`src/rtl/dfii_csr_responder_if.sv`:
```
// Wishbone B4 classic bus bundle between the SoC crossbar (master) and the DFII CSR bank (slave).
interface dfii_csr_responder_if;
  localparam int unsigned WB_AW = 30;
  localparam int unsigned WB_DW = 32;
  localparam int unsigned WB_SW = WB_DW / 8;

  logic [WB_AW-1:0] wb_adr;
  logic [WB_DW-1:0] wb_dat_w;
  logic [WB_DW-1:0] wb_dat_r;
  logic [WB_SW-1:0] wb_sel;
  logic             wb_cyc;
  logic             wb_stb;
  logic             wb_we;
  logic             wb_ack;

  modport slave (
    input  wb_adr, wb_dat_w, wb_sel, wb_cyc, wb_stb, wb_we,
    output wb_dat_r, wb_ack
  );

  modport master (
    output wb_adr, wb_dat_w, wb_sel, wb_cyc, wb_stb, wb_we,
    input  wb_dat_r, wb_ack
  );
endinterface

```
`src/rtl/dfii_csr_responder.sv`:
```
// DFI-injector CSR bank: software-driven DDR3 init commands on DFI phase 0, with read-data capture
// and a read timeout flag, behind a Wishbone classic slave port.
module dfii_csr_responder #(
  parameter logic [29:0]  BASE_ADR   = 30'h2400,
  parameter int unsigned  ADDR_WIDTH = 14,
  parameter int unsigned  BANK_WIDTH = 3,
  parameter int unsigned  DATA_WIDTH = 32,
  parameter int unsigned  RD_TIMEOUT = 64
) (
  input  logic                  clk,
  input  logic                  rst_n,
  dfii_csr_responder_if.slave   wb,
  output logic                  dfi_sel,
  output logic                  dfi_cke,
  output logic                  dfi_odt,
  output logic                  dfi_reset_n,
  output logic                  dfi_cs_n,
  output logic                  dfi_ras_n,
  output logic                  dfi_cas_n,
  output logic                  dfi_we_n,
  output logic [ADDR_WIDTH-1:0] dfi_address,
  output logic [BANK_WIDTH-1:0] dfi_bank,
  output logic                  dfi_wrdata_en,
  output logic                  dfi_rddata_en,
  output logic [DATA_WIDTH-1:0] dfi_wrdata,
  input  logic [DATA_WIDTH-1:0] dfi_rddata,
  input  logic                  dfi_rddata_valid
);

  localparam int unsigned TW = $clog2(RD_TIMEOUT + 1);

  localparam logic [1:0] S_IDLE   = 2'd0;
  localparam logic [1:0] S_ISSUE  = 2'd1;
  localparam logic [1:0] S_RDWAIT = 2'd2;

  // Phase-0 command held active-high internally so the all-zero reset value is a NOP.
  typedef struct packed {
    logic                  cs;
    logic                  ras;
    logic                  cas;
    logic                  we;
    logic                  wren;
    logic                  rden;
    logic [ADDR_WIDTH-1:0] address;
    logic [BANK_WIDTH-1:0] bank;
    logic [DATA_WIDTH-1:0] wrdata;
  } dfi_cmd_t;

  logic [1:0]            state_q,      state_d;
  logic [TW-1:0]         timer_q,      timer_d;
  logic [3:0]            ctrl_q,       ctrl_d;
  logic [5:0]            cmd_q,        cmd_d;
  logic [ADDR_WIDTH-1:0] addr_q,       addr_d;
  logic [BANK_WIDTH-1:0] bank_q,       bank_d;
  logic [DATA_WIDTH-1:0] wrdata_q,     wrdata_d;
  logic [DATA_WIDTH-1:0] rddata_q,     rddata_d;
  logic                  rd_timeout_q, rd_timeout_d;
  logic                  ack_q,        ack_d;
  logic [31:0]           dat_r_q,      dat_r_d;
  dfi_cmd_t              dfi_q,        dfi_d;

  logic       hit_c;
  logic       acc_c;
  logic       wr_c;
  logic       rd_c;
  logic       busy_c;
  logic [3:0] off_c;

  function automatic logic [31:0] merge_bytes(input logic [31:0] old_v,
                                              input logic [31:0] new_v,
                                              input logic [3:0]  sel);
    logic [31:0] r;
    r = old_v;
    for (int i = 0; i < 4; i++) begin
      if (sel[i]) r[i*8 +: 8] = new_v[i*8 +: 8];
    end
    return r;
  endfunction

  assign hit_c  = wb.wb_cyc & wb.wb_stb & (wb.wb_adr[29:4] == BASE_ADR[29:4]);
  assign acc_c  = hit_c & ~ack_q;
  assign wr_c   = acc_c & wb.wb_we;
  assign rd_c   = acc_c & ~wb.wb_we;
  assign off_c  = wb.wb_adr[3:0];
  assign busy_c = (state_q != S_IDLE);

  always_comb begin
    state_d      = state_q;
    timer_d      = timer_q;
    ctrl_d       = ctrl_q;
    cmd_d        = cmd_q;
    addr_d       = addr_q;
    bank_d       = bank_q;
    wrdata_d     = wrdata_q;
    rddata_d     = rddata_q;
    rd_timeout_d = rd_timeout_q;
    ack_d        = acc_c;
    dat_r_d      = '0;
    dfi_d        = '0;

    // Register reads; a STATUS read clears the sticky timeout flag.
    if (rd_c) begin
      unique case (off_c)
        4'd0:    dat_r_d = 32'(ctrl_q);
        4'd1:    dat_r_d = 32'(cmd_q);
        4'd3:    dat_r_d = 32'(addr_q);
        4'd4:    dat_r_d = 32'(bank_q);
        4'd5:    dat_r_d = 32'(wrdata_q);
        4'd6:    dat_r_d = 32'(rddata_q);
        4'd7:    dat_r_d = {30'd0, rd_timeout_q, busy_c};
        default: dat_r_d = '0;
      endcase
      if (off_c == 4'd7) rd_timeout_d = 1'b0;
    end

    if (wr_c) begin
      unique case (off_c)
        4'd0:    if (wb.wb_sel[0]) ctrl_d = wb.wb_dat_w[3:0];
        4'd1:    if (wb.wb_sel[0]) cmd_d  = wb.wb_dat_w[5:0];
        4'd3:    addr_d   = ADDR_WIDTH'(merge_bytes(32'(addr_q),   wb.wb_dat_w, wb.wb_sel));
        4'd4:    bank_d   = BANK_WIDTH'(merge_bytes(32'(bank_q),   wb.wb_dat_w, wb.wb_sel));
        4'd5:    wrdata_d = DATA_WIDTH'(merge_bytes(32'(wrdata_q), wb.wb_dat_w, wb.wb_sel));
        default: ;
      endcase
    end

    unique case (state_q)
      S_IDLE: begin
        if (wr_c && (off_c == 4'd2) && wb.wb_sel[0]) begin
          state_d       = S_ISSUE;
          dfi_d.cs      = cmd_q[0];
          dfi_d.we      = cmd_q[1];
          dfi_d.cas     = cmd_q[2];
          dfi_d.ras     = cmd_q[3];
          dfi_d.wren    = cmd_q[4];
          dfi_d.rden    = cmd_q[5];
          dfi_d.address = addr_q;
          dfi_d.bank    = bank_q;
          dfi_d.wrdata  = wrdata_q;
        end
      end
      S_ISSUE: begin
        timer_d = '0;
        state_d = dfi_q.rden ? S_RDWAIT : S_IDLE;
      end
      S_RDWAIT: begin
        if (dfi_rddata_valid) begin
          rddata_d = dfi_rddata;
          state_d  = S_IDLE;
        end else if (timer_q == TW'(RD_TIMEOUT - 1)) begin
          rd_timeout_d = 1'b1;
          state_d      = S_IDLE;
        end else begin
          timer_d = timer_q + TW'(1);
        end
      end
      default: state_d = S_IDLE;
    endcase
  end

  always_ff @(posedge clk or negedge rst_n) begin
    if (!rst_n) begin
      state_q      <= S_IDLE;
      timer_q      <= '0;
      ctrl_q       <= '0;
      cmd_q        <= '0;
      addr_q       <= '0;
      bank_q       <= '0;
      wrdata_q     <= '0;
      rddata_q     <= '0;
      rd_timeout_q <= 1'b0;
      ack_q        <= 1'b0;
      dat_r_q      <= '0;
      dfi_q        <= '0;
    end else begin
      state_q      <= state_d;
      timer_q      <= timer_d;
      ctrl_q       <= ctrl_d;
      cmd_q        <= cmd_d;
      addr_q       <= addr_d;
      bank_q       <= bank_d;
      wrdata_q     <= wrdata_d;
      rddata_q     <= rddata_d;
      rd_timeout_q <= rd_timeout_d;
      ack_q        <= ack_d;
      dat_r_q      <= dat_r_d;
      dfi_q        <= dfi_d;
    end
  end

  assign wb.wb_ack   = ack_q;
  assign wb.wb_dat_r = dat_r_q;

  assign dfi_sel       = ctrl_q[0];
  assign dfi_cke       = ctrl_q[1];
  assign dfi_odt       = ctrl_q[2];
  assign dfi_reset_n   = ctrl_q[3];
  assign dfi_cs_n      = ~dfi_q.cs;
  assign dfi_ras_n     = ~dfi_q.ras;
  assign dfi_cas_n     = ~dfi_q.cas;
  assign dfi_we_n      = ~dfi_q.we;
  assign dfi_address   = dfi_q.address;
  assign dfi_bank      = dfi_q.bank;
  assign dfi_wrdata_en = dfi_q.wren;
  assign dfi_rddata_en = dfi_q.rden;
  assign dfi_wrdata    = dfi_q.wrdata;

endmodule

```
`src/flat_wrapper.sv`:
```
// flat-port wrapper written by rule: the top's interface ports become plain ports
module dfii_csr_responder_flat 
#(
  parameter logic [29:0]  BASE_ADR   = 30'h2400,
  parameter int unsigned  ADDR_WIDTH = 14,
  parameter int unsigned  BANK_WIDTH = 3,
  parameter int unsigned  DATA_WIDTH = 32,
  parameter int unsigned  RD_TIMEOUT = 64
)
  (clk, rst_n, dfi_sel, dfi_cke, dfi_odt, dfi_reset_n, dfi_cs_n, dfi_ras_n, dfi_cas_n, dfi_we_n, dfi_address, dfi_bank, dfi_wrdata_en, dfi_rddata_en, dfi_wrdata, dfi_rddata, dfi_rddata_valid, wb_wb_adr, wb_wb_dat_w, wb_wb_sel, wb_wb_cyc, wb_wb_stb, wb_wb_we, wb_wb_dat_r, wb_wb_ack);
  dfii_csr_responder_if wb_i ();
  input  logic clk;
  input  logic rst_n;
  output logic dfi_sel;
  output logic dfi_cke;
  output logic dfi_odt;
  output logic dfi_reset_n;
  output logic dfi_cs_n;
  output logic dfi_ras_n;
  output logic dfi_cas_n;
  output logic dfi_we_n;
  output logic [ADDR_WIDTH-1:0] dfi_address;
  output logic [BANK_WIDTH-1:0] dfi_bank;
  output logic dfi_wrdata_en;
  output logic dfi_rddata_en;
  output logic [DATA_WIDTH-1:0] dfi_wrdata;
  input  logic [DATA_WIDTH-1:0] dfi_rddata;
  input  logic dfi_rddata_valid;
  input wire logic [$bits(wb_i.wb_adr)-1:0] wb_wb_adr;
  input wire logic [$bits(wb_i.wb_dat_w)-1:0] wb_wb_dat_w;
  input wire logic [$bits(wb_i.wb_sel)-1:0] wb_wb_sel;
  input wire logic [$bits(wb_i.wb_cyc)-1:0] wb_wb_cyc;
  input wire logic [$bits(wb_i.wb_stb)-1:0] wb_wb_stb;
  input wire logic [$bits(wb_i.wb_we)-1:0] wb_wb_we;
  output wire logic [$bits(wb_i.wb_dat_r)-1:0] wb_wb_dat_r;
  output wire logic [$bits(wb_i.wb_ack)-1:0] wb_wb_ack;
  assign wb_i.wb_adr = wb_wb_adr;
  assign wb_i.wb_dat_w = wb_wb_dat_w;
  assign wb_i.wb_sel = wb_wb_sel;
  assign wb_i.wb_cyc = wb_wb_cyc;
  assign wb_i.wb_stb = wb_wb_stb;
  assign wb_i.wb_we = wb_wb_we;
  assign wb_wb_dat_r = wb_i.wb_dat_r;
  assign wb_wb_ack = wb_i.wb_ack;
  dfii_csr_responder #(.BASE_ADR(BASE_ADR), .ADDR_WIDTH(ADDR_WIDTH), .BANK_WIDTH(BANK_WIDTH), .DATA_WIDTH(DATA_WIDTH), .RD_TIMEOUT(RD_TIMEOUT)) u_core (.clk(clk), .rst_n(rst_n), .wb(wb_i), .dfi_sel(dfi_sel), .dfi_cke(dfi_cke), .dfi_odt(dfi_odt), .dfi_reset_n(dfi_reset_n), .dfi_cs_n(dfi_cs_n), .dfi_ras_n(dfi_ras_n), .dfi_cas_n(dfi_cas_n), .dfi_we_n(dfi_we_n), .dfi_address(dfi_address), .dfi_bank(dfi_bank), .dfi_wrdata_en(dfi_wrdata_en), .dfi_rddata_en(dfi_rddata_en), .dfi_wrdata(dfi_wrdata), .dfi_rddata(dfi_rddata), .dfi_rddata_valid(dfi_rddata_valid));
endmodule
```
`config.mk`:
```
export PLATFORM = asap7
export DESIGN_NAME = dfii_csr_responder_flat
export DESIGN_NICKNAME = d
export VERILOG_FILES = /design/src/rtl/dfii_csr_responder_if.sv /design/src/rtl/dfii_csr_responder.sv /design/src/flat_wrapper.sv
export SDC_FILE = /design/constraint.sdc
export NUM_CORES = 1
export LEC_CHECK = 0
export BUFFER_PORTS_ARGS = -buffer_cell BUFx2_ASAP7_75t_R
export CAP_MARGIN = 20
export CORE_MARGIN = 1
export CORE_UTILIZATION = 56
export CORNER = WC
export DETAILED_ROUTE_END_ITERATION = 7
export GPL_TIMING_DRIVEN = 0
export PLACE_DENSITY = 0.81
export SYNTH_ARGS = -nofsm -noshare
export SYNTH_HDL_FRONTEND = slang
export SYNTH_SLANG_ARGS = --single-unit
```
`constraint.sdc`:
```
# times in ps, capacitances in fF
create_clock -name clk -period 500 [get_ports clk]
set_clock_uncertainty 10 [all_clocks]
set_input_delay 75 -clock clk [delete_from_list [all_inputs] [get_ports clk]]
set_output_delay 75 -clock clk [all_outputs]
set_load 5 [all_outputs]
```
`asap7_excerpts/config.mk`:
```
# Excerpt of asap7/config.mk
# A value set with ?= is a default, which the design's own settings replace.
export DONT_USE_CELLS          = *x1p*_ASAP7* *xp*_ASAP7*
export DONT_USE_CELLS          += SDF* ICG*
export PLACE_DENSITY ?= 0.60
export MIN_ROUTING_LAYER       ?= M2
export MIN_CLK_ROUTING_LAYER   ?= M4
export MAX_ROUTING_LAYER       ?= M7
```
`asap7_excerpts/tech.lef`:
```
# Excerpt of asap7/lef/asap7_tech_1x_201209.lef
LAYER M2
  TYPE ROUTING ;
  DIRECTION HORIZONTAL ;
  WIDTH 0.018 ;
  PITCH 0.045 0.036 ;
END M2
LAYER M3
  TYPE ROUTING ;
  DIRECTION VERTICAL ;
  PITCH 0.036 ;
  WIDTH 0.018 ;
END M3
LAYER M4
  TYPE ROUTING ;
  DIRECTION HORIZONTAL ;
  PITCH 0.048 ;
  WIDTH 0.024 ;
END M4
LAYER M5
  TYPE ROUTING ;
  DIRECTION VERTICAL ;
  PITCH 0.048 ;
  WIDTH 0.024 ;
END M5
LAYER M6
  TYPE ROUTING ;
  DIRECTION HORIZONTAL ;
  PITCH 0.064 ;
  WIDTH 0.032 ;
END M6
LAYER M7
  TYPE ROUTING ;
  DIRECTION VERTICAL ;
  PITCH 0.064 ;
  WIDTH 0.032 ;
  TYPE ROUTING ;
  DIRECTION VERTICAL ;
END M7
# Excerpt of asap7/lef/asap7sc7p5t_28_R_1x_220121a.lef
SITE asap7sc7p5t
  CLASS CORE ;
  SIZE 0.054 BY 0.270 ;
END asap7sc7p5t
```
`asap7_excerpts/setRC.tcl`:
```
# Excerpt of asap7/setRC.tcl
# Resistance in kohm and capacitance in fF, per um of wire. Final timing uses extracted values instead.
set_layer_rc -layer M2 -resistance 4.62311E-02 -capacitance 1.84542E-01
set_layer_rc -layer M3 -resistance 3.63251E-02 -capacitance 1.53955E-01
set_layer_rc -layer M4 -resistance 2.03083E-02 -capacitance 1.89434E-01
set_layer_rc -layer M5 -resistance 1.93005E-02 -capacitance 1.71593E-01
set_layer_rc -layer M6 -resistance 1.18619E-02 -capacitance 1.76146E-01
set_layer_rc -layer M7 -resistance 1.25311E-02 -capacitance 1.47030E-01
set_wire_rc -signal -resistance 3.23151E-02 -capacitance 1.73323E-01
set_wire_rc -clock -resistance 5.13971E-02 -capacitance 1.44549E-01
```
`asap7_excerpts/cells.lib`:
```
/* Excerpt of the cell library that the flow read, with its values unchanged. It holds, for a
   selection of cell families, the type with the most total area after synthesis of run 1. Some
   cells of the worst setup path after layout of run 1 are included. Delay tables are given for some
   arcs of that path, cut to the rows and columns near its slews and loads. Units and nominal
   conditions, the same in each file, are given once. Other cells, attributes and tables are
   omitted. */
/* asap7/lib/NLDM/asap7sc7p5t_INVBUF_RVT_SS_nldm_220122.lib.gz */
library (asap7sc7p5t_INVBUF_RVT_SS_nldm_211120) {
  delay_model : table_lookup;
  capacitive_load_unit (1,ff);
  leakage_power_unit : "1pW";
  time_unit : "1ps";
  voltage_unit : "1V";
  nom_temperature : 100;
  nom_voltage : 0.63;
  operating_conditions (PVT_0P63V_100C) {
    process : 1;
    temperature : 100;
    voltage : 0.63;
  }
  lu_table_template (delay_template_7x7_x1) {
    variable_1 : input_net_transition;
    variable_2 : total_output_net_capacitance;
  }
  cell (BUFx3_ASAP7_75t_R) {
    area : 0.08748;
    pin (Y) {
      direction : output;
      function : "A";
      max_capacitance : 92.16;
      timing () {
        related_pin : "A";
        timing_sense : positive_unate;
        timing_type : combinational;
        cell_fall (delay_template_7x7_x1) {
          index_1 ("10, 20, 40");
          index_2 ("2.88, 5.76, 11.52, 23.04, 46.08");
          values ( \
            "29.8185, 35.4588, 45.4512, 64.3912, 101.754", \
            "33.4763, 39.1304, 49.1311, 68.0859, 105.434", \
            "40.4033, 46.0787, 56.0753, 74.8951, 112.239" \
          );
        }
      }
    }
    pin (A) {
      direction : input;
      capacitance : 0.587707;
      rise_capacitance : 0.587656;
      fall_capacitance : 0.587707;
    }
  }
  cell (INVx1_ASAP7_75t_R) {
    area : 0.04374;
    leakage_power () {
      value : 707.158;
    }
    pin (Y) {
      direction : output;
      function : "!A";
      max_capacitance : 46.08;
      timing () {
        related_pin : "A";
        timing_sense : negative_unate;
        timing_type : combinational;
        cell_fall (delay_template_7x7_x1) {
          index_1 ("20, 40, 80");
          index_2 ("1.44, 2.88");
          values ( \
            "17.2632, 24.2587", \
            "23.5335, 31.9242", \
            "32.2549, 44.0278" \
          );
        }
      }
    }
    pin (A) {
      direction : input;
      capacitance : 0.578766;
      rise_capacitance : 0.578766;
      fall_capacitance : 0.578112;
    }
  }
}
/* asap7/lib/NLDM/asap7sc7p5t_OA_RVT_SS_nldm_211120.lib.gz */
library (asap7sc7p5t_OA_RVT_SS_nldm_211120) {
  lu_table_template (delay_template_7x7_x1) {
    variable_1 : input_net_transition;
    variable_2 : total_output_net_capacitance;
  }
  cell (OA21x2_ASAP7_75t_R) {
    area : 0.10206;
    leakage_power () {
      value : 2495.68;
    }
    pin (Y) {
      direction : output;
      function : "(A1 * B) + (A2 * B)";
      max_capacitance : 92.16;
      timing () {
        related_pin : "A2";
        timing_sense : positive_unate;
        timing_type : combinational;
        cell_rise (delay_template_7x7_x1) {
          index_1 ("80, 160, 320");
          index_2 ("1.44, 2.88, 5.76");
          values ( \
            "50.5105, 56.3339, 66.6191", \
            "64.0367, 69.9439, 80.5234", \
            "82.2653, 89.0499, 99.8085" \
          );
        }
      }
    }
    pin (A1) {
      direction : input;
      capacitance : 0.513005;
      rise_capacitance : 0.508331;
      fall_capacitance : 0.513005;
    }
    pin (A2) {
      direction : input;
      capacitance : 0.542924;
      rise_capacitance : 0.542924;
      fall_capacitance : 0.542145;
    }
    pin (B) {
      direction : input;
      capacitance : 0.531608;
      rise_capacitance : 0.531608;
      fall_capacitance : 0.525547;
    }
  }
}
/* asap7/lib/NLDM/asap7sc7p5t_SEQ_RVT_SS_nldm_220123.lib */
library (asap7sc7p5t_SEQ_RVT_SS_nldm_220123) {
  cell (DFFASRHQNx1_ASAP7_75t_R) {
    area : 0.37908;
    leakage_power () {
      value : 4004.39;
    }
    pin (QN) {
      direction : output;
      function : "IQN";
      max_capacitance : 46.08;
    }
    pin (CLK) {
      direction : input;
      capacitance : 0.433982;
      rise_capacitance : 0.433982;
      fall_capacitance : 0.433396;
    }
    pin (D) {
      direction : input;
      capacitance : 0.527811;
      rise_capacitance : 0.527811;
      fall_capacitance : 0.521693;
    }
    pin (RESETN) {
      direction : input;
      capacitance : 0.704025;
      rise_capacitance : 0.704025;
      fall_capacitance : 0.701066;
    }
    pin (SETN) {
      direction : input;
      capacitance : 1.02641;
      rise_capacitance : 1.02641;
      fall_capacitance : 1.0259;
    }
    ff (IQN,IQNN) {
      clear : "!SETN";
      clocked_on : "CLK";
      next_state : "!D";
      preset : "!RESETN";
    }
  }
}
/* asap7/lib/NLDM/asap7sc7p5t_SIMPLE_RVT_SS_nldm_211120.lib.gz */
library (asap7sc7p5t_SIMPLE_RVT_SS_nldm_211120) {
  lu_table_template (delay_template_7x7_x1) {
    variable_1 : input_net_transition;
    variable_2 : total_output_net_capacitance;
  }
  cell (NOR2x2_ASAP7_75t_R) {
    area : 0.1458;
    leakage_power () {
      value : 2705.06;
    }
    pin (Y) {
      direction : output;
      function : "(!A * !B)";
      max_capacitance : 92.16;
    }
    pin (A) {
      direction : input;
      capacitance : 1.81013;
      rise_capacitance : 1.75854;
      fall_capacitance : 1.81013;
    }
    pin (B) {
      direction : input;
      capacitance : 1.92722;
      rise_capacitance : 1.92722;
      fall_capacitance : 1.9247;
    }
  }
  cell (NOR3x1_ASAP7_75t_R) {
    area : 0.16038;
    pin (Y) {
      direction : output;
      function : "(!A * !B * !C)";
      max_capacitance : 46.08;
      timing () {
        related_pin : "A";
        timing_sense : negative_unate;
        timing_type : combinational;
        cell_rise (delay_template_7x7_x1) {
          index_1 ("40, 80, 160");
          index_2 ("2.88, 5.76, 11.52");
          values ( \
            "37.4939, 56.0092, 92.7643", \
            "46.7036, 67.671, 104.355", \
            "57.5713, 84.49, 127.703" \
          );
        }
      }
    }
    pin (A) {
      direction : input;
      capacitance : 1.23665;
      rise_capacitance : 1.23665;
      fall_capacitance : 1.23195;
    }
    pin (B) {
      direction : input;
      capacitance : 1.19875;
      rise_capacitance : 1.16281;
      fall_capacitance : 1.19875;
    }
    pin (C) {
      direction : input;
      capacitance : 1.15363;
      rise_capacitance : 1.11065;
      fall_capacitance : 1.15363;
    }
  }
  cell (OR3x1_ASAP7_75t_R) {
    area : 0.08748;
    pin (Y) {
      direction : output;
      function : "(A) + (B) + (C)";
      max_capacitance : 46.08;
      timing () {
        related_pin : "B";
        timing_sense : positive_unate;
        timing_type : combinational;
        cell_fall (delay_template_7x7_x1) {
          index_1 ("20, 40");
          index_2 ("0.72, 1.44, 2.88");
          values ( \
            "45.6194, 51.1394, 60.1678", \
            "49.9718, 55.5064, 64.4964" \
          );
        }
      }
    }
    pin (A) {
      direction : input;
      capacitance : 0.549179;
      rise_capacitance : 0.549179;
      fall_capacitance : 0.548439;
    }
    pin (B) {
      direction : input;
      capacitance : 0.510903;
      rise_capacitance : 0.504309;
      fall_capacitance : 0.510903;
    }
    pin (C) {
      direction : input;
      capacitance : 0.511424;
      rise_capacitance : 0.50249;
      fall_capacitance : 0.511424;
    }
  }
  cell (OR4x1_ASAP7_75t_R) {
    area : 0.10206;
    leakage_power () {
      value : 1032.95;
    }
    pin (Y) {
      direction : output;
      function : "(A) + (B) + (C) + (D)";
      max_capacitance : 46.08;
    }
    pin (A) {
      direction : input;
      capacitance : 0.553988;
      rise_capacitance : 0.553988;
      fall_capacitance : 0.55117;
    }
    pin (B) {
      direction : input;
      capacitance : 0.50988;
      rise_capacitance : 0.503481;
      fall_capacitance : 0.50988;
    }
    pin (C) {
      direction : input;
      capacitance : 0.505853;
      rise_capacitance : 0.497947;
      fall_capacitance : 0.505853;
    }
    pin (D) {
      direction : input;
      capacitance : 0.524946;
      rise_capacitance : 0.515291;
      fall_capacitance : 0.524946;
    }
  }
}
```
# [After elaboration in Yosys (flattened, before gate mapping)]
# Cells that the tools add are included.
[totals] word_cells=86 reg_bits=189 inputBits=104 out_inout_bits=92
[classes] n_mux=17 addsub=1 reduce_logical=18 bitwise_logic=11 eq_ne=15
[ops] op="32-bit one-hot mux with 7 select lines" count=1
[ops] op="55-bit two-way mux" count=2
[ops] op="32-bit two-way mux" count=1
[ops] op="3-bit AND reduction" count=10
[ops] op="26-bit by 10-bit equality test with 1-bit output (second input constant)" count=1
[ops] op="4-bit by 3-bit equality test with 1-bit output (second input constant)" count=4
[ops] op="7-bit two-way mux" count=2
[ops] op="7-bit one-hot mux with 2 select lines" count=1
[ops] op="4-bit by 2-bit equality test with 1-bit output (second input constant)" count=2
[ops] op="2-bit two-way mux" count=4
[ops] op="7-bit by 1-bit adder with 7-bit output (second input constant)" count=1
[ops] op="7-bit by 6-bit equality test with 1-bit output (second input constant)" count=1
[ops] op="1-bit inverter" count=6
[ops] op="2-bit one-hot mux with 3 select lines" count=1
[ops] op="1-bit bitwise AND" count=5
[ops] op="1-bit two-way mux" count=5
[ops] op="4-bit by 1-bit equality test with 1-bit output (second input constant)" count=1
[ops] op="4-bit logical NOT" count=1
[ops] op="2-bit inequality test (second input constant)" count=2
[ops] op="2-bit AND reduction" count=2
[ops] op="2-bit nonzero test" count=2
[ops] op="3-bit by 2-bit inequality test with 1-bit output (second input constant)" count=1
[ops] op="2-bit by 1-bit equality test with 1-bit output (second input constant)" count=1
[ops] op="2-bit equality test (second input constant)" count=1
[ops] op="3 further kinds" count=4

# [Logic depth before layout (Yosys ltp)]
# Gate-level depths: netlist of run 1.
[depth] depth_word=8 depth_mapped=8 ltp_nobuf=5

# [Worst setup path after synthesis of run 1]
# Ideal clock, no wire load.
[synth_timing] path_kind="input-to-reg" from="input wb_wb_adr[4]" to="register u_core.dfi_q (netlist bit u_core.dfi_address[1])" t_required_ps=454.0 setup_ps=36.0 setup_slack_ps=12.9 arrival_ps=441.2 cell_stages=8 n_path_buf=3 cell_sequence="OR4x1 -> OR5x1 -> OR3x1 -> BUFx3 -> OR3x1 -> BUFx6f -> BUFx12f -> NOR2x2"
[synth_lines] element="from (decl)" line="flat_wrapper.sv:29" rtl="input wire logic [$bits(wb_i.wb_adr)-1:0] wb_wb_adr;"
[synth_lines] element="to (signal assigned)" line="dfii_csr_responder.sv:187" rtl="dfi_q <= dfi_d;"
[synth_lines] element="to (decl)" line="dfii_csr_responder.sv:60" rtl="dfi_cmd_t dfi_q, dfi_d;"

# [Worst setup path after layout of run 1]
[layout_timing] from="register u_core.ack_q, in the netlist u_core.wb.wb_ack" to="register u_core.addr_q[0]"
[layout_via] elab_chain_len=4
[layout_rtl] element="from (decl)" line="dfii_csr_responder.sv:58" rtl="logic ack_q, ack_d;"
[layout_rtl] element="from (signal assigned)" line="dfii_csr_responder.sv:185" rtl="ack_q <= ack_d;"
[layout_rtl] element="1-bit inverter" line="dfii_csr_responder.sv:81" rtl="assign acc_c = hit_c & ~ack_q;"
[layout_rtl] element="1-bit bitwise AND" line="dfii_csr_responder.sv:81"
[layout_rtl] element="1-bit bitwise AND" line="dfii_csr_responder.sv:82" rtl="assign wr_c = acc_c & wb.wb_we;"
[layout_rtl] element="3-bit AND reduction (no source line)"
[layout_rtl] element="to (signal assigned)" line="dfii_csr_responder.sv:180" rtl="addr_q <= addr_d;"
[layout_rtl] element="to (decl)" line="dfii_csr_responder.sv:53" rtl="logic [ADDR_WIDTH-1:0] addr_q, addr_d;"
# No other way between the ends.
# A chain may end at the register's enable or synchronous reset.

# [The excerpt's cells in the synthesized netlist of run 1]
[synth_cells_by_type] cell_type="DFFASRHQNx1" count=189 total_area_um2=71.646
[synth_cells_by_type] cell_type="NOR2x2" count=64 total_area_um2=9.331
[synth_cells_by_type] cell_type="OR4x1" count=75 total_area_um2=7.654
[synth_cells_by_type] cell_type="INVx1" count=164 total_area_um2=7.173
[synth_cells_by_type] cell_type="OA21x2" count=69 total_area_um2=7.042
[synth_cells_by_type] cell_type="NOR3x1" count=10 total_area_um2=1.604
[synth_cells_by_type] cell_type="OR3x1" count=14 total_area_um2=1.225
[synth_cells_by_type] cell_type="BUFx3" count=5 total_area_um2=0.437
[synth_cells_by_type] cell_type="other types (22)" count=260 total_area_um2=25.850
[synth_cells_by_type] cell_type="total" count=850 total_area_um2=131.964

# [Cell delays on the worst setup path of the routed design of run 1]
# Loads are pin plus wire capacitance. Wire resistance can move a delay away from a plain table lookup.
[layout_launch] path_kind="reg-to-reg" launch_clock_arrival_ps=124.8
[layout_path_arcs] cell_type="DFFASRHQNx1" pins="CLK to QN" edge_in_out="rise to rise" wire_delay_in_ps=0.0 in_slew_ps=26.7 load_cap_fF=0.82 cell_delay_ps=84.4 t_out_ps=209.2
[layout_path_arcs] cell_type="INVx1" pins="A to Y" edge_in_out="rise to fall" wire_delay_in_ps=0.1 in_slew_ps=30.9 load_cap_fF=2.00 cell_delay_ps=23.5 t_out_ps=232.8
[layout_path_arcs] cell_type="OR4x1" pins="D to Y" edge_in_out="fall to fall" wire_delay_in_ps=0.4 in_slew_ps=27.7 load_cap_fF=0.56 cell_delay_ps=59.5 t_out_ps=292.6
[layout_path_arcs] cell_type="OR3x1" pins="B to Y" edge_in_out="fall to fall" wire_delay_in_ps=0.0 in_slew_ps=20.2 load_cap_fF=1.05 cell_delay_ps=48.1 t_out_ps=340.8
[layout_path_arcs] cell_type="BUFx3" pins="A to Y" edge_in_out="fall to fall" wire_delay_in_ps=0.1 in_slew_ps=22.1 load_cap_fF=6.75 cell_delay_ps=41.0 t_out_ps=381.9
[layout_path_arcs] cell_type="BUFx3" pins="A to Y" edge_in_out="fall to fall" wire_delay_in_ps=0.7 in_slew_ps=31.4 load_cap_fF=15.22 cell_delay_ps=56.6 t_out_ps=439.2
[layout_path_arcs] cell_type="NOR3x1" pins="A to Y" edge_in_out="fall to rise" wire_delay_in_ps=5.4 in_slew_ps=64.5 load_cap_fF=6.45 cell_delay_ps=66.7 t_out_ps=511.3
[layout_path_arcs] cell_type="OA21x2" pins="A2 to Y" edge_in_out="rise to rise" wire_delay_in_ps=2.3 in_slew_ps=110.3 load_cap_fF=0.87 cell_delay_ps=53.3 t_out_ps=566.9
[layout_capture] arrival_ps=567.0 t_required_ps=584.1 setup_slack_ps=17.1

==> results of run 1 <==
-- Yosys cell counts (4+ instances only) --
cell / number / area (um^2)
NAND2x1: 6 / 0.525
DFFASRHQNx1: 189 / 71.6
BUFx3: 5 / 0.437
INVx1: 164 / 7.17
OR4x1: 75 / 7.65
NOR3x1: 10 / 1.60
OR5x1: 4 / 0.467
BUFx2: 88 / 6.42
OA21x2: 69 / 7.04
BUFx12f: 7 / 1.84
OR3x1: 14 / 1.22
AOI21x1: 6 / 0.700
AO21x1: 33 / 2.89
NOR2x2: 64 / 9.33
NOR2x1: 52 / 4.55
OA22x2: 36 / 5.25
AND3x1: 6 / 0.525
-- power groups by stage --
stage / Clock, mW / Sequential, mW / Combinational [mW]
floorplan: 0 / 0.229 / 0.0289
global placement: 0 / 0.231 / 0.0496
detailed placement: 0 / 0.231 / 0.0521
CTS: 0.281 / 0.225 / 0.0599
global route: 0.291 / 0.226 / 0.0645
finish: 0.279 / 0.225 / 0.0611
-- how the worst min path moves through the flow --
stage,startpoint,slack [ps],endpoint
floorplan,rst_n,37,u_core.addr_q[0]$_DFFE_PN0P_
global placement,u_core.dfi_rddata_en$_DFF_PN0_,73,u_core.state_q[1]$_DFFE_PN0P_
detailed placement,u_core.timer_q[4]$_DFFE_PN0P_,73,u_core.timer_q[4]$_DFFE_PN0P_
CTS,dfi_rddata_valid,3,u_core.timer_q[5]$_DFFE_PN0P_
global route,wb_wb_dat_w[14],3,u_core.wrdata_q[14]$_DFFE_PN0P_
finish,dfi_rddata_valid,5,u_core.timer_q[5]$_DFFE_PN0P_
-- metrics by stage --
step	power (mW)	cell area (um^2)	hold WS (ps)	worst slack (ps)	util (%)
CTS	0.566	170	3.19	18.5	73.6
finish	0.565	170	5.46	17.1	73.6
global placement	0.280	158	73.1	-167	68.2
floorplan	0.258	140	36.8	12.9	-
detailed placement	0.283	159	73.5	-48.8	68.6
global route	0.581	170	3.00	5.99	73.6
-- sequential cells by signal, indices dropped and copies added, names as in the netlist, 6 cells and up --
name,flops
u_core.dfi_address,14
u_core.wrdata_q,32
u_core.timer_q,7
u_core.cmd_q,6
u_core.dfi_wrdata,32
u_core.wb.wb_dat_r,32
u_core.rddata_q,32
u_core.addr_q,14
-- per-layer routing --
| layer | vias up | routed length (um) | global-route usage, % |
|---|---|---|---|
| M2 | 4981 | 904 | 26.0 |
| M5 | 2 | 149 | 4.03 |
| M4 | 158 | 402 | 3.49 |
| M3 | 857 | 1440 | 24.0 |
| M6 | 0 | 1 | 0 |
| M1 | 3451 | - | - |
| M7 | - | 0 | 0 |
-- cell families (layout without fill, tap and decap cells) --
logic type             after synthesis  in the layout  synth area share [%]
buffers and inverters              267            564                  12.3
AND/OR/NAND/NOR                    236            236                  20.0
XOR/XNOR                             1              1                 0.122
flip-flops                         189            189                  54.3
AO/OA/AOI/OAI                      156            156                  13.3
other                                1            189                0.0331
-- worst max-delay path: cells and delay by family, from the launching register on --
family	cells	cell delay [ps]
simple gates	3	174
flops	1	84
buf+inv	3	121
compound gates	1	53
-- area by class of cell --
cell class	count	area, um^2	area share (%)
clock inverters	12	2.67	1.57
flip-flops and latches	189	71.6	42.1
multi-input cells	393	44.1	25.9
clock buffers	20	3.79	2.23
well taps	112	3.27	1.92
inverters	165	7.23	4.25
tie cells	189	8.27	4.86
repair buffers	265	20.3	11.9
plain buffers	102	8.98	5.28
==> results.json, run 1 <==
{
  "critPathKind": "reg2reg",
  "mostFrequentLayoutCells": "350 x BUFx2, 189 x DFFASRHQNx1, 189 x TIEHIx1",
  "final_common_cell": "BUFx2",
  "power_frac_comb_pct": 10.8,
  "h-tree-depth": 4,
  "hold_viol": 0,
  "fmax_mhz": 2070,
  "routedWlPerCell_um": 2.00,
  "via_per_inst": 6.53,
  "synth_seq_cells": 189,
  "fill_cells": 1146,
  "slowest_delay_ps": 84,
  "power.leakage_nw": 1810,
  "cp-end-kind": "register",
  "route.detailed.drc": 0,
  "insertion_delay_ps": 127,
  "area_growth_pct": 28.9,
  "critPathMaxFanout": 10,
  "ys_warn_count": 1,
  "die_width_um": 17.4,
  "diodes": 0,
  "crit_path_start": "u_core.wb.wb_ack$_DFF_PN0_",
  "powerDensity_mw_per_mm2": 3320,
  "nets": 1426,
  "cap_violations": 0,
  "slew_headroom_pct": 50.7,
  "final_cells": 1447,
  "crit_slowest_cell": "DFFASRHQNx1",
  "dpl.cell_count": 1346,
  "io_pins": 196,
  "cts_sinks": 189,
  "syn_area_um2": 132,
  "synth.distinct_cells": 30,
  "ys_seq_area_share_pct": 54.3,
  "crit_end": "u_core.addr_q[0]$_DFFE_PN0P_",
  "drive_gt1_share_pct": 43.4,
  "arrival_ps": 567,
  "grt_pass1_vias": 8752,
  "core_area_um2": 231,
  "fp-row-count": 56,
  "reg2reg_to": "u_core.addr_q[0]$_DFFE_PN0P_",
  "tightest_slew_ps": 158,
  "dieArea_um2": 301,
  "cts_buffers": 17,
  "first_iter_violations": 193,
  "cts_hold_buf": 69,
  "crit_chain": "INVx1 > OR4x1 > OR3x1 > BUFx3 > BUFx3 > NOR3x1 > OA21x2",
  "fin_setup_tns_ps": 0,
  "rr_startpoint": "u_core.wb.wb_ack$_DFF_PN0_",
  "internal_power_mw": 0.383,
  "grt_max_degree": 74,
  "wl_um": 2900,
  "grt_pass1_wl_um": 4460,
  "initial_utilization_pct": 57.1,
  "syn_inst": 850,
  "port-buffer-count": 194,
  "dr.pass1.iters": 4,
  "dieHeight_um": 17.4,
  "postCtsSetupRepairBufs": 0,
  "grt_usage_pct": 11.7,
  "cts_tree": "done",
  "grt-ovfl-total": 0,
  "rrSetupSlack_ps": 17,
  "peakVddDrop_mv": 2.04,
  "vias": 9449,
  "rsz0062_at_grt": "false",
  "period_needed_ps": 483,
  "hold_path.class": "in2reg",
  "start_kind": "register",
  "clkTransAtPathRegs_ps": 27,
  "p_clk_share_pct": 49.3,
  "async_flop_share_pct": 100,
  "p_sw_mw": 0.180,
  "reg2reg_depth": 7,
  "syn_area_per_cell_um2": 0.155,
  "final_antenna_net_count": 0,
  "cts_root_buffer": "BUFx4",
  "min_delay_path_depth": 4,
  "hpwlAfterDp_um": 2100,
  "fin_crit_sh_pct": 96.6,
  "synth-main-ff-cell": "DFFASRHQNx1",
  "pwr-share-seq_pct": 39.9,
  "drv_slew": 0,
  "status": "complete, no violations",
  "setup_viol": 0,
  "cts_buffer_depth": 2,
  "worstPathRequired_ps": 584,
  "switching_share_pct": 31.8,
  "path_common_cell": "BUFx3",
  "place_congestion": 0.594
}
(Power assumes the default switching activity.)
==> inputs of run 2 (changes only) <==
- CORE_UTILIZATION: 56 -> 45
- PLACE_DENSITY: 0.81 -> 0.68
==> run 2 against run 1 <==
Flip-flop and latch count stayed put. Clock power hardly changed. Worst hold slack better by 1.5 ps. Non-clock buffer count is 2 higher. Sequential power hardly changed. Wire length is 2.5% higher. Register-to-register slack better by 4 ps. Final cell count is 1.1% higher. Maximum frequency is 0.76% higher. Sequential share of layout area is 0.087 points higher. Cell area is 0.21% lower. Via count is 2.3% lower. Largest power group unchanged.
==> results.json, run 2 (synthesized netlist as in run 1, its figures left out) <==
{
  "critPathMaxFanout": 10,
  "fill_cells": 1543,
  "vias": 9236,
  "insertion_delay_ps": 129,
  "final_antenna_net_count": 0,
  "start_kind": "register",
  "m3_length_um": 1460,
  "grt_pass1_wl_um": 4490,
  "path_buf_inv": 4,
  "setup_viol": 0,
  "mostFrequentLayoutCells": "353 x BUFx2, 189 x DFFASRHQNx1, 189 x TIEHIx1",
  "wl_um": 2970,
  "cts_buffer_depth": 2,
  "grt_pass1_vias": 8550,
  "power_mw": 0.564,
  "area_growth_pct": 28.7,
  "grt_usage_pct": 9.86,
  "rsz0062_at_grt": "false",
  "finalWorstSetupSlack_ps": 20.8,
  "power.leakage_nw": 1810,
  "fmax_mhz": 2090,
  "dr.pass1.iters": 4,
  "crit_family": "simple AND/OR/NAND/NOR gates",
  "diodes": 0,
  "slew_headroom_pct": 56.5,
  "fp-row-count": 63,
  "io_pins": 196,
  "rrSetupSlack_ps": 21,
  "period_needed_ps": 479,
  "hold_path.class": "in2reg",
  "whs_ps": 7.00,
  "die_width_um": 19.1,
  "grt-ovfl-total": 0,
  "critPathKind": "reg2reg",
  "h-tree-depth": 4,
  "clkTransAtPathRegs_ps": 27,
  "drv_slew": 0,
  "peakVddDrop_mv": 1.62,
  "via_per_inst": 6.31,
  "crit_chain": "INVx1 > OR4x1 > OR3x1 > BUFx3 > OR5x1 > BUFx6f > BUFx12f > AOI21x1",
  "cts_root_buffer": "BUFx4",
  "cp-end-kind": "register",
  "register_area_um2": 71.6,
  "drive_gt1_share_pct": 43.5,
  "cts_sinks": 189,
  "finalInstanceArea_um2": 170,
  "routedWlPerCell_um": 2.03,
  "tightest_slew_ps": 139,
  "cap_violations": 0,
  "fin_crit_sh_pct": 95.8,
  "hold_viol": 0,
  "nets": 1428,
  "dieHeight_um": 19.1,
  "fin_setup_tns_ps": 0,
  "final_common_cell": "BUFx2",
  "pre_cts_ws_ps": -48.9,
  "slowest_delay_ps": 82,
  "place_congestion": 0.570,
  "arrival_ps": 560,
  "dpl-instance-area_um2": 159,
  "powerDensity_mw_per_mm2": 3320,
  "cts_buffers": 17,
  "cts_tree": "done",
  "grt_max_degree": 73,
  "route.detailed.drc": 0,
  "utilization_pct": 58.5,
  "status": "complete, no violations",
  "initial_utilization_pct": 45.5,
  "dr_wl_m4_um": 321,
  "multi_input_area_um2": 44.1,
  "dieArea_um2": 366,
  "worstPathRequired_ps": 581,
  "dpl.cell_count": 1360,
  "crit_slowest_cell": "DFFASRHQNx1",
  "hpwlAfterDp_um": 2160,
  "final_cells": 1463,
  "port-buffer-count": 194,
  "core_area_um2": 290,
  "wl_m2_um": 1050,
  "first_iter_violations": 227
}
[run 2: report_power, final]
group / internal [mW] / total (mW) / switching, mW
Clock: 0.146 / 0.277 / 0.132
Sequential: 0.218 / 0.225 / 0.00711
Combinational: 0.0285 / 0.0610 / 0.0312
Total: 0.392 / 0.564 / 0.170
[run 2: worst min-delay path, delay by kind of cell]
| kind | cells | cell delay [ps] |
|---|---|---|
| AND/OR/NAND/NOR | 3 | 65 |
| buffers and inverters | 1 | 26 |
[run 2: final timing paths]
kind                       depth (start not counted)                          start                         endpoint
min in group asynchronous                          4                          rst_n  u_core.wrdata_q[14]$_DFFE_PN0P_
max reg2reg                                        8     u_core.wb.wb_ack$_DFF_PN0_  u_core.wb.wb_dat_r[3]$_DFF_PN0_
max                                                8     u_core.wb.wb_ack$_DFF_PN0_  u_core.wb.wb_dat_r[3]$_DFF_PN0_
min reg2reg                                        1  u_core.timer_q[4]$_DFFE_PN0P_    u_core.timer_q[4]$_DFFE_PN0P_
min                                                4               dfi_rddata_valid    u_core.timer_q[5]$_DFFE_PN0P_
max in group asynchronous                          4                          rst_n       u_core.dfi_q[52]$_DFF_PN0_
[run 2: cell type report]
cell class | count | area share (%)
tie | 189 | 4.87
tap | 126 | 2.16
timing repair buffer | 267 | 12.0
clock buffer | 23 | 2.52
clock inverter | 9 | 0.773
multi-input combinational | 393 | 25.9
inverter | 165 | 4.26
buffer | 102 | 5.29
sequential | 189 | 42.2
[run 2: layer usage]
metal / part of all wire (%) / vias up / GRT usage (%)
M7: 0 / - / 0
M6: 0 / 0 / 0
M5: 4.5 / 0 / 3.13
M4: 11 / 138 / 3.01
M3: 49 / 596 / 19.8
M2: 35 / 5047 / 22.5
M1: - / 3455 / -
[run 2: repair_timing]
item                      in CTS  in global routing
hold endpoints to repair      78                  2
setup buffers                  0                  0
hold buffers                  69                  2
==> inputs of run 3 (changes only) <==
- PLACE_DENSITY: 0.68 -> 0.71
- clock period: 500 -> 410 ps (I/O delays scaled with it)
==> run 3 against run 2 <==
The flow now finishes with violations (setup timing). Die area stayed put. Final cell count rose by 4.2%. Total power up 22%. Register-to-register slack lost 76 ps. Wire length up 4.8%. Highest routed layer unchanged.
==> results.json, run 3 (synthesized netlist as in run 1, its figures left out) <==
{
  "initial_utilization_pct": 45.5,
  "worstPathRequired_ps": 494,
  "power_mw": 0.686,
  "dpl-instance-area_um2": 160,
  "finalWorstSetupSlack_ps": -55.1,
  "hold_viol": 0,
  "grt_pass1_vias": 8988,
  "drv_slew": 0,
  "dieHeight_um": 19.1,
  "cts_sinks": 189,
  "via_per_inst": 6.32,
  "cap_violations": 0,
  "finalInstanceArea_um2": 178,
  "clkTransAtPathRegs_ps": 27,
  "fmax_mhz": 2150,
  "port-buffer-count": 194,
  "cts_root_buffer": "BUFx4",
  "cts_tree": "done",
  "cts_buffer_depth": 2,
  "p_sw_mw": 0.209,
  "p_clk_share_pct": 48.3,
  "arrival_ps": 549,
  "route.detailed.drc": 0,
  "m4_usage_pct": 3.17,
  "final_cells": 1525,
  "hold_path.class": "in2reg",
  "critPathMaxFanout": 8,
  "drive_gt1_share_pct": 47.0,
  "final_common_cell": "BUFx2",
  "tightest_slew_ps": 139,
  "grt_max_degree": 69,
  "dr.pass1.iters": 4,
  "internal_power_mw": 0.475,
  "die_width_um": 19.1,
  "h-tree-depth": 4,
  "vias": 9643,
  "place_congestion": 0.573,
  "rsz0062_at_grt": "true",
  "whs_ps": 5.80,
  "grt-ovfl-total": 0,
  "fill_cells": 1540,
  "wl_um": 3110,
  "grt.busiest_layer": "M2",
  "fin_setup_tns_ps": -5699,
  "first_iter_violations": 179,
  "powerDensity_mw_per_mm2": 3850,
  "final_antenna_net_count": 0,
  "mostFrequentLayoutCells": "386 x BUFx2, 189 x DFFASRHQNx1, 189 x TIEHIx1",
  "power_frac_comb_pct": 11.7,
  "violations": "setup timing",
  "setup_viol": 146,
  "peakVddDrop_mv": 2.11,
  "slew_headroom_pct": 56.4,
  "status": "finished, violations left",
  "critPathKind": "reg2reg",
  "hpwlAfterDp_um": 2190,
  "cp-end-kind": "register",
  "register_area_um2": 71.6,
  "dieArea_um2": 366,
  "use_m3_pct": 21.0,
  "fin_crit_sh_pct": 113,
  "grt_usage_pct": 10.4,
  "period_needed_ps": 465,
  "switching_share_pct": 30.5,
  "grtUsagem2_pct": 24.3,
  "routedWlPerCell_um": 2.04,
  "cts_buffers": 17,
  "power.leakage_nw": 2000,
  "start_kind": "register",
  "fp-row-count": 63,
  "core_area_um2": 290,
  "pwr-share-seq_pct": 40.0,
  "grt_pass1_wl_um": 4770,
  "io_pins": 196,
  "multi_input_area_um2": 45.4,
  "area_growth_pct": 35.1,
  "nets": 1490,
  "insertion_delay_ps": 129,
  "dpl.cell_count": 1360,
  "diodes": 0
}
## run 3: cell count changes in the layout (fill, tap and decap cells not counted), moves of 3 or more
| cell | before | now |
|---|---|---|
| BUFx12f | 7 | 15 |
| BUFx2 | 353 | 386 |
| BUFx3 | 5 | 11 |
| BUFx4f | 0 | 4 |
| BUFx6f | 3 | 11 |
| NOR2x1 | 52 | 49 |
| NOR2x2 | 64 | 67 |
| NOR3x1 | 10 | 1 |
| NOR3x2 | 0 | 9 |
## run 3: final cells by class
type	instances	share of cell area, %
tie cells	189	4.64
flip-flops and latches	189	40.2
well taps	126	2.06
inverters	165	4.08
plain buffers	99	5.36
multi-input cells	393	25.5
repair buffers	332	15.1
clock buffers	22	2.28
clock inverters	10	0.769
## run 3: per-layer routing
| metal | vias to the layer above | wire [um] |
|---|---|---|
| M6 | 0 | 0 |
| M5 | 0 | 124 |
| M1 | 3571 | - |
| M4 | 137 | 372 |
| M3 | 742 | 1530 |
| M2 | 5193 | 1080 |
| M7 | - | 0 |
## run 3: power groups by stage
stage,logic [mW],registers [mW],clock network (mW)
2_1_floorplan,0.0350,0.279,0
3_3_place_gp,0.0607,0.282,0
3_5_place_dp,0.0637,0.281,0
4_1_cts,0.0772,0.275,0.334
5_1_grt,0.0850,0.275,0.346
6_report,0.0802,0.275,0.331
## run 3: final timing paths
path | endpoint | depth (start not counted) | startpoint | slack, ps
min reg2reg | u_core.state_q[1]$_DFFE_PN0P_ | 1 | u_core.dfi_rddata_en$_DFF_PN0_ | 72
max reg2reg | u_core.dfi_address[2]$_DFF_PN0_ | 8 | u_core.wb.wb_ack$_DFF_PN0_ | -55
min | u_core.rddata_q[26]$_DFFE_PN0P_ | 4 | dfi_rddata[26] | 6
max in group asynchronous | u_core.wrdata_q[28]$_DFFE_PN0P_ | 5 | rst_n | 290
min in group asynchronous | u_core.wb.wb_dat_r[4]$_DFF_PN0_ | 5 | rst_n | 22
max | u_core.dfi_address[2]$_DFF_PN0_ | 8 | u_core.wb.wb_ack$_DFF_PN0_ | -55
## run 3: timing repair
item,CTS,global route
hold buffers,99,6
hold endpoints to repair,123,7
gates cloned,8,1
endpoints found under the setup margin,155,173
setup buffers,11,11
pin swaps,9,17
## run 3: worst max-delay path, cell delays in order, from the launching register on
cell	delay, ps
DFFASRHQNx1	90
INVx2	18
OR4x1	59
OR3x1	50
BUFx6f	34
OR3x1	57
BUFx10	54
BUFx12f	37
NOR2x2	15
## run 3: stage by stage
step	setup WS (ps)	util [%]
floorplan	-48.9	-
global placement	-260	54.8
detailed placement	-108	55.1
CTS	-54.1	60.8
global route	-67.4	61.4
finish	-55.1	61.4
